==> src/rtl/cbus_rr_arbiter_pkg.sv <==
// cbus_rr_arbiter_pkg: shared CBus request/response types and index-width helper
package cbus_rr_arbiter_pkg;
    typedef enum logic [1:0] {MSIZE1, MSIZE2, MSIZE4, MSIZE8} cbus_size_t;
    typedef enum logic [3:0] {LEN1 = 4'd0, LEN2 = 4'd1, LEN4 = 4'd3, LEN8 = 4'd7, LEN16 = 4'd15} cbus_len_t;
    typedef enum logic [1:0] {BURST_FIXED, BURST_INCR, BURST_WRAP} cbus_burst_t;
    typedef struct packed {
        logic        valid;
        logic        is_write;
        logic [31:0] addr;
        cbus_size_t  size;
        cbus_len_t   len;
        cbus_burst_t burst;
        logic [31:0] data;
        logic [3:0]  strobe;
    } cbus_req_t;
    typedef struct packed {
        logic        ready;
        logic        last;
        logic [31:0] data;
    } cbus_resp_t;
    function automatic int idx_width(int n);
        return n > 1 ? $clog2(n) : 1;
    endfunction
endpackage

==> src/rtl/cbus_rr_arbiter_rr_pick.sv <==
// rr_pick: combinational rotating-priority picker, first valid index after last
module rr_pick
    import cbus_rr_arbiter_pkg::*;
#(
    parameter int N = 2,
    localparam int IW = idx_width(N)
) (
    input  logic [N-1:0]  valid,
    input  logic [IW-1:0] last,
    output logic          any,
    output logic [IW-1:0] index
);
    logic [IW-1:0] j;
    always_comb begin
        any = |valid;
        index = '0;
        j = '0;
        // scanning downward lets the nearest index after last overwrite farther ones
        for (int k = N; k >= 1; k--) begin
            j = IW'((int'(last) + k) % N);
            index = valid[j] ? j : index;
        end
    end
endmodule

==> src/rtl/cbus_rr_arbiter.sv <==
// cbus_rr_arbiter: round-robin merge of CBus masters onto one port, grant held for a whole transaction
module cbus_rr_arbiter
    import cbus_rr_arbiter_pkg::*;
#(
    parameter int NUM_INPUTS = 2,
    localparam int IW = idx_width(NUM_INPUTS)
) (
    input  logic            clk,
    input  logic            reset,
    input  cbus_req_t       ireqs [NUM_INPUTS],
    output cbus_resp_t      iresps [NUM_INPUTS],
    output cbus_req_t       oreq,
    input  cbus_resp_t      oresp,
    output logic            busy,
    output logic [IW-1:0]   grant
);
    typedef enum logic {IDLE, BUSY} state_t;
    state_t state, state_next;
    logic [NUM_INPUTS-1:0] vmask;
    logic [IW-1:0] last_idx, pick_idx;
    logic pick_any, done;

    rr_pick #(.N(NUM_INPUTS)) u_pick (
        .valid(vmask),
        .last(last_idx),
        .any(pick_any),
        .index(pick_idx)
    );

    assign busy = state == BUSY;
    assign done = busy && oresp.ready && oresp.last;

    always_comb begin
        state_next = busy ? (done ? IDLE : BUSY) : (pick_any ? BUSY : IDLE);
        oreq = busy ? ireqs[grant] : '0;
        for (int i = 0; i < NUM_INPUTS; i++) begin
            vmask[i] = ireqs[i].valid;
            iresps[i] = (busy && grant == IW'(i)) ? oresp : '0;
        end
    end

    // last starts at the top index so that index 0 wins the first pick
    always_ff @(posedge clk or posedge reset) begin
        if (reset) begin
            state <= IDLE;
            grant <= '0;
            last_idx <= IW'(NUM_INPUTS - 1);
        end else begin
            state <= state_next;
            if (!busy && pick_any)
                grant <= pick_idx;
            if (done)
                last_idx <= grant;
        end
    end
endmodule

==> config.mk <==
export PLATFORM = ihp-sg13g2
export DESIGN_NAME = cbus_rr_arbiter
export DESIGN_NICKNAME = d
export VERILOG_FILES = /design/src/rtl/cbus_rr_arbiter_pkg.sv /design/src/rtl/cbus_rr_arbiter_rr_pick.sv /design/src/rtl/cbus_rr_arbiter.sv
export SDC_FILE = /design/constraint.sdc
export NUM_CORES = 1
export LEC_CHECK = 0
export ABC_AREA = 1
export BUFFER_PORTS_ARGS = -buffer_cell sg13g2_buf_2
export CORE_MARGIN = 35
export CORE_UTILIZATION = 27
export DETAILED_ROUTE_END_ITERATION = 16
export GPL_ROUTABILITY_DRIVEN = 0
export PLACE_DENSITY_LB_ADDON = 0.2
export REMOVE_ABC_BUFFERS = 1
export SLEW_MARGIN = 20
export SYNTH_ARGS = -nofsm -noshare
export SYNTH_HDL_FRONTEND = slang
export SYNTH_SLANG_ARGS = --single-unit
==> constraint.sdc <==
create_clock -name clk -period 0.8 [get_ports clk]
set_input_delay 0.04 -clock clk [delete_from_list [all_inputs] [get_ports clk]]
set_output_delay 0.04 -clock clk [all_outputs]
set_load 0.02 [all_outputs]
==> results of run 1 <==
## metal layers
metal	GRT usage (%)	part of all wire, %	vias to the layer above
Metal1	-	-	1845
Metal2	22.38	43	1873
Metal3	19.01	50	269
Metal4	0.05663	6.5	8
Metal5	0	0.087	-
## cells by family after synthesis
| kind of cell | count (synthesis) | share of synthesized area [%] |
|---|---|---|
| AND/OR/NAND/NOR | 159 | 39.05 |
| buffers and inverters | 141 | 32.00 |
| AO/OA/AOI/OAI | 79 | 24.03 |
| flip-flops | 3 | 4.927 |
## cells in the final DEF (no fill, tap or decap)
master	Yosys	layout
buf_16	0	22
nor2_1	70	18
buf_4	7	9
dfrbpq_2	0	2
nand3_1	1	1
nor2b_1	1	1
o21ai_1	79	79
buf_8	4	58
dfrbpq_1	3	1
buf_1	5	8
inv_2	0	1
nand2_2	2	46
inv_1	116	116
nor2_2	0	52
buf_2	8	300
inv_8	1	1
nand2_1	85	41
## power breakdown
group | total [uW] | internal (uW) | switching (uW)
registers | 254 | 239 | 15.2
logic | 5550 | 2800 | 2740
clock network | 210 | 140 | 69.5
## state kept, by name, summed over array words and instances, names as in the netlist
signal    count
busy          1
grant         1
last_idx      1
## worst max path at each step
stage,from,end,slack (ns),depth (start not counted)
2_1_floorplan,busy,last_idx,-1.02,4
3_3_place_gp,busy,oreq[1],-0.01,7
3_5_place_dp,grant,oreq[71],-0.06,7
4_1_cts,grant,oreq[71],-0.20,7
5_1_grt,grant,iresps[44],-0.28,7
6_report,grant,iresps[66],-0.23,7
## area by class of cell
type	count	area, um^2	share of cell area (%)
clock buffer	3	43.55	0.5238
clock inverter	1	5.443	0.06547
inverter	117	651.4	7.835
multi-input combinational	238	2230	26.82
sequential	3	150.6	1.811
timing repair buffer	394	5233	62.94
## stage by stage
stage,TNS (ns),std cells
finish,-24.39,756
global route,-32.08,756
detailed placement,-1.552,740
CTS,-21.89,756
global placement,-0.1297,740
floorplan,-97.21,358
## what timing repair did
item | in CTS | in global routing
setup buffers | 12 | 6
resized for setup | 152 | 86
pin swaps | 7 | 11
setup endpoints to repair | 147 | 147
## worst max-delay path: stages (launching register included)
cell	delay [ns]
dfrbpq_2	0.19
inv_2	0.03
nand2_2	0.09
buf_1	0.11
buf_8	0.09
buf_16	0.08
nor2_1	0.08
buf_2	0.14
==> results.yml, run 1 <==
floorplan:
  fp-row-count: 27
  taps: 0
  core_mm2: 0.01068
  fp.dieW_um: 175.1
  initial_core_util_pct: 27.93
  ios: 340
  die_h_um: 175.1
  dieArea_mm2: 0.03066
sta:
  worst_hold_slack_ns: 0.1009
  fin_crit_sh_pct: 128.8
  fin_ws_ns: -0.2305
  finalSetupViolCount: 147
  fmax_mhz: 970.4
  grt_setup_unrepaired: "yes"
  finClkSkew_ns: 0.004796
  worst-slew-pin-transition_ns: 0.1311
  maxSlewHeadroom_pct: 94.77
  finalHoldViolations: 0
  drv_fanout: 0
  drv_slew: 0
  min_period_ns: 1.031
cts:
  path_clk_slew_ns: 0.03
  clockBufferDepth: 2
  clk_latency_ns: 0.16
  cts.sinks: 3
  cts_tree: "done"
  cts_buffers: 3
  htree_levels: 1
  hold_buffers: 0
  cts-root-buf: "buf_4"
drt:
  wl_mm: 28.82
  antenna_left: 0
  dr_wl_metal4_mm: 1.880
  wl_metal2_mm: 12.48
  num_vias: 3995
  avgViaCountPerCell: 5.284
  dr.pass1.iters: 4
  drcViolationCount: 0
  drt-initial-drc-count: 353
  route.metal3.wl_mm: 14.44
  routedWlPerCell_um: 38.12
worst_setup_path:
  crit_path_end_kind: "output pin"
  r2r-end: "last_idx"
  r2r_slack_ns: -0.07
  critPathLaunchType: "flip-flop"
  crit_path_max_fanout: 8
  worstPathArrival_ns: 0.99
  worst_ep_required_time_ns: 0.76
  worstSetupPathType: "flip-flop to output pin"
  r2r-start: "grant"
  rr_worst_depth: 7
cells_and_area:
  drive_gt1_share_pct: 64.95
  finalCoreUtilization_pct: 77.85
  syn_to_final_growth_pct: 178.7
  fin_nets: 949
  postLayoutCellArea_mm2: 0.008314
  fillerInstances: 428
  antenna_cells: 0
yosys:
  synth_ff_type: "dfrbpq_1"
  yosysTopAreaCell: "o21ai_1"
  synth_cell_types: 13
  yosys_register_bits: 3
  ys_seq_area_share_pct: 4.927
  ys_warn_count: 1
  syn_avg_cell_area_um2: 7.809
  post-synth-top-count-cell: "inv_1"
  ys_top_cells_by_area: "o21ai_1, inv_1, nand2_1"
  netlist.area_leader.share_pct: 24.03
  synthCells: 382
  syn_area_mm2: 0.002983
  synthTopCellsByCount: "inv_1, nand2_1, o21ai_1"
place:
  dp_hpwl_mm: 21.65
  pre_cts_ws_ns: -0.05539
  place_area_mm2: 0.006267
  portBuffers: 339
global_route:
  grt_max_degree: 9
  grt_antenna_before_repair: 0
  overflow: 0
  groute.usage.overall_pct: 10.30
  grt_pass1_vias: 3494
  grt_pass1_wl_mm: 32.93
min_path:
  min_to: "last_idx"
  holdCritStartpoint: "oresp[32]"
  hold_depth: 3
  worst_hold_path_type: "input port to flip-flop"
power:
  p_leak_uw: 0.2745
  power_density_mw_per_mm2: 723.1
  vdd_drop_max_v: 0.009962
  power_uw: 6012
outcome:
  status: "complete, but fails checks"
  violations: "negative setup slack"
job:
  cap_violations: 0
No activity file was read; power rests on OpenSTA's default activity.
==> run 2: changes to the inputs <==
--- a/config.mk
+++ b/config.mk
@@ -13,6 +13,7 @@
 export GPL_ROUTABILITY_DRIVEN = 0
 export PLACE_DENSITY_LB_ADDON = 0.2
 export REMOVE_ABC_BUFFERS = 1
+export SKIP_LAST_GASP = 1
 export SLEW_MARGIN = 20
 export SYNTH_ARGS = -nofsm -noshare
 export SYNTH_HDL_FRONTEND = slang
==> results.yml, run 2 (synthesized netlist as in run 1, its figures left out) <==
worst_setup_path:
  worstPathArrival_ns: 0.99
  worstSetupPathType: "flip-flop to output pin"
  crit_chain: "nand2_2, inv_8, buf_16, buf_16, nand2_1, o21ai_1, buf_2"
  crit_top_cell: "buf_16"
  worst_ep_required_time_ns: 0.76
  max_stage_delay_ns: 0.20
  critPathLaunchType: "flip-flop"
  crit_path_max_fanout: 5
  crit_path_end_kind: "output pin"
  cp_slowest_cell: "dfrbpq_2"
global_route:
  grt_pass1_wl_mm: 33.15
  grt_pass1_vias: 3536
  overflow: 0
  grt_antenna_before_repair: 0
  groute.usage.overall_pct: 10.36
  grt_max_degree: 9
floorplan:
  fp-row-count: 27
  ios: 340
  fp.dieW_um: 175.1
  die_h_um: 175.1
  initial_core_util_pct: 27.93
  dieArea_mm2: 0.03066
  core_mm2: 0.01068
  taps: 0
drt:
  num_vias: 3974
  drt-initial-drc-count: 276
  wl_metal2_mm: 12.68
  routedWlPerCell_um: 37.84
  drcViolationCount: 0
  route.metal3.wl_mm: 14.31
  dr_wl_metal4_mm: 1.496
  dr.pass1.iters: 4
  antenna_left: 0
  avgViaCountPerCell: 5.264
  wl_mm: 28.57
cells_and_area:
  drive_gt1_share_pct: 64.77
  finalCoreUtilization_pct: 77.40
  fillerInstances: 437
  antenna_cells: 0
  final_cell_mix: "buf_2, inv_1, o21ai_1"
  layout_commonest_cell: "buf_2"
  fin_nets: 948
  syn_to_final_growth_pct: 177.1
sta:
  drv_fanout: 0
  min_period_ns: 1.030
  fmax_mhz: 970.5
  finClkSkew_ns: 0.002038
  drv_slew: 0
  fin_ws_ns: -0.2304
  worst-slew-pin-transition_ns: 0.1352
  worst_hold_slack_ns: 0.1153
  grt_setup_unrepaired: "yes"
  finalSetupViolCount: 147
  maxSlewHeadroom_pct: 94.61
  fin_crit_sh_pct: 128.8
  finalHoldViolations: 0
cts:
  cts.sinks: 3
  htree_levels: 1
  cts_buffers: 3
  cts-root-buf: "buf_4"
  path_clk_slew_ns: 0.03
  clk_latency_ns: 0.16
  cts_tree: "done"
  hold_buffers: 0
  clockBufferDepth: 2
power:
  p_leak_uw: 0.2754
  power_density_mw_per_mm2: 720.6
  vdd_drop_max_v: 0.01354
outcome:
  violations: "negative setup slack"
  status: "complete, but fails checks"
place:
  portBuffers: 339
  dp_hpwl_mm: 21.65
job:
  cap_violations: 0
min_path:
  worst_hold_path_type: "input port to flip-flop"
-- run 2: critical path, delay by kind of cell (launching register included) --
family / cells / cell delay, ns
compound gates: 1 / 0.08
buf+inv: 4 / 0.37
flops: 1 / 0.20
simple gates: 2 / 0.18
-- run 2: final cells by class --
cell class	instances	area, um^2	area share, %
clock buffers	3	43.55	0.5268
flip-flops and latches	3	150.6	1.822
clock inverters	1	5.443	0.06585
inverters	117	651.4	7.880
repair buffers	393	5196	62.86
multi-input cells	238	2219	26.84
-- run 2: timing repair --
action                                 CTS  global route
resized for setup                      141            92
setup buffers                           12             5
setup endpoints to repair              147           147
pin swaps                                7            11
endpoints found under the hold margin    0             0
-- run 2: routing by layer --
layer | GRT usage [%] | vias up | share of wire, %
Metal1 | - | 1844 | -
Metal4 | 0.05663 | 8 | 5.2
Metal5 | 0 | - | 0.30
Metal2 | 22.75 | 1880 | 44
Metal3 | 18.94 | 242 | 50
-- run 2: stage by stage --
stage               power (uW)  instance area [um^2]  setup WS (ns)  setup TNS (ns)  instances
detailed placement        3893                  6267       -0.05539          -1.552        740
floorplan                 1851                  2678         -1.019          -97.21        358
finish                    5957                  8266        -0.2304          -22.70        755
CTS                       5250                  7602        -0.2011          -21.99        756
global placement          3853                  6267       -0.01290         -0.1297        740
global route              6183                  8266        -0.2975          -30.28        755
-- run 2: worst paths after layout --
| check | startpoint | endpoint | slack, ns | depth (start not counted) |
|---|---|---|---|---|
| worst max-delay path | busy | oreq[18] | -0.23 | 7 |
| worst min-delay path | oresp[32] | last_idx | 0.12 | 3 |
| worst max register to register | grant | last_idx | -0.07 | 7 |
| worst min register to register | last_idx | last_idx | 0.34 | 2 |
| max in group asynchronous | reset | last_idx | 0.63 | 2 |
| min in group asynchronous | reset | busy | 0.15 | 2 |
-- run 2: power breakdown --
part | switching, uW | internal [uW]
sequential | 14.2 | 239
combinational | 2730 | 2770
clock | 64.0 | 140
total | 2800 | 3150
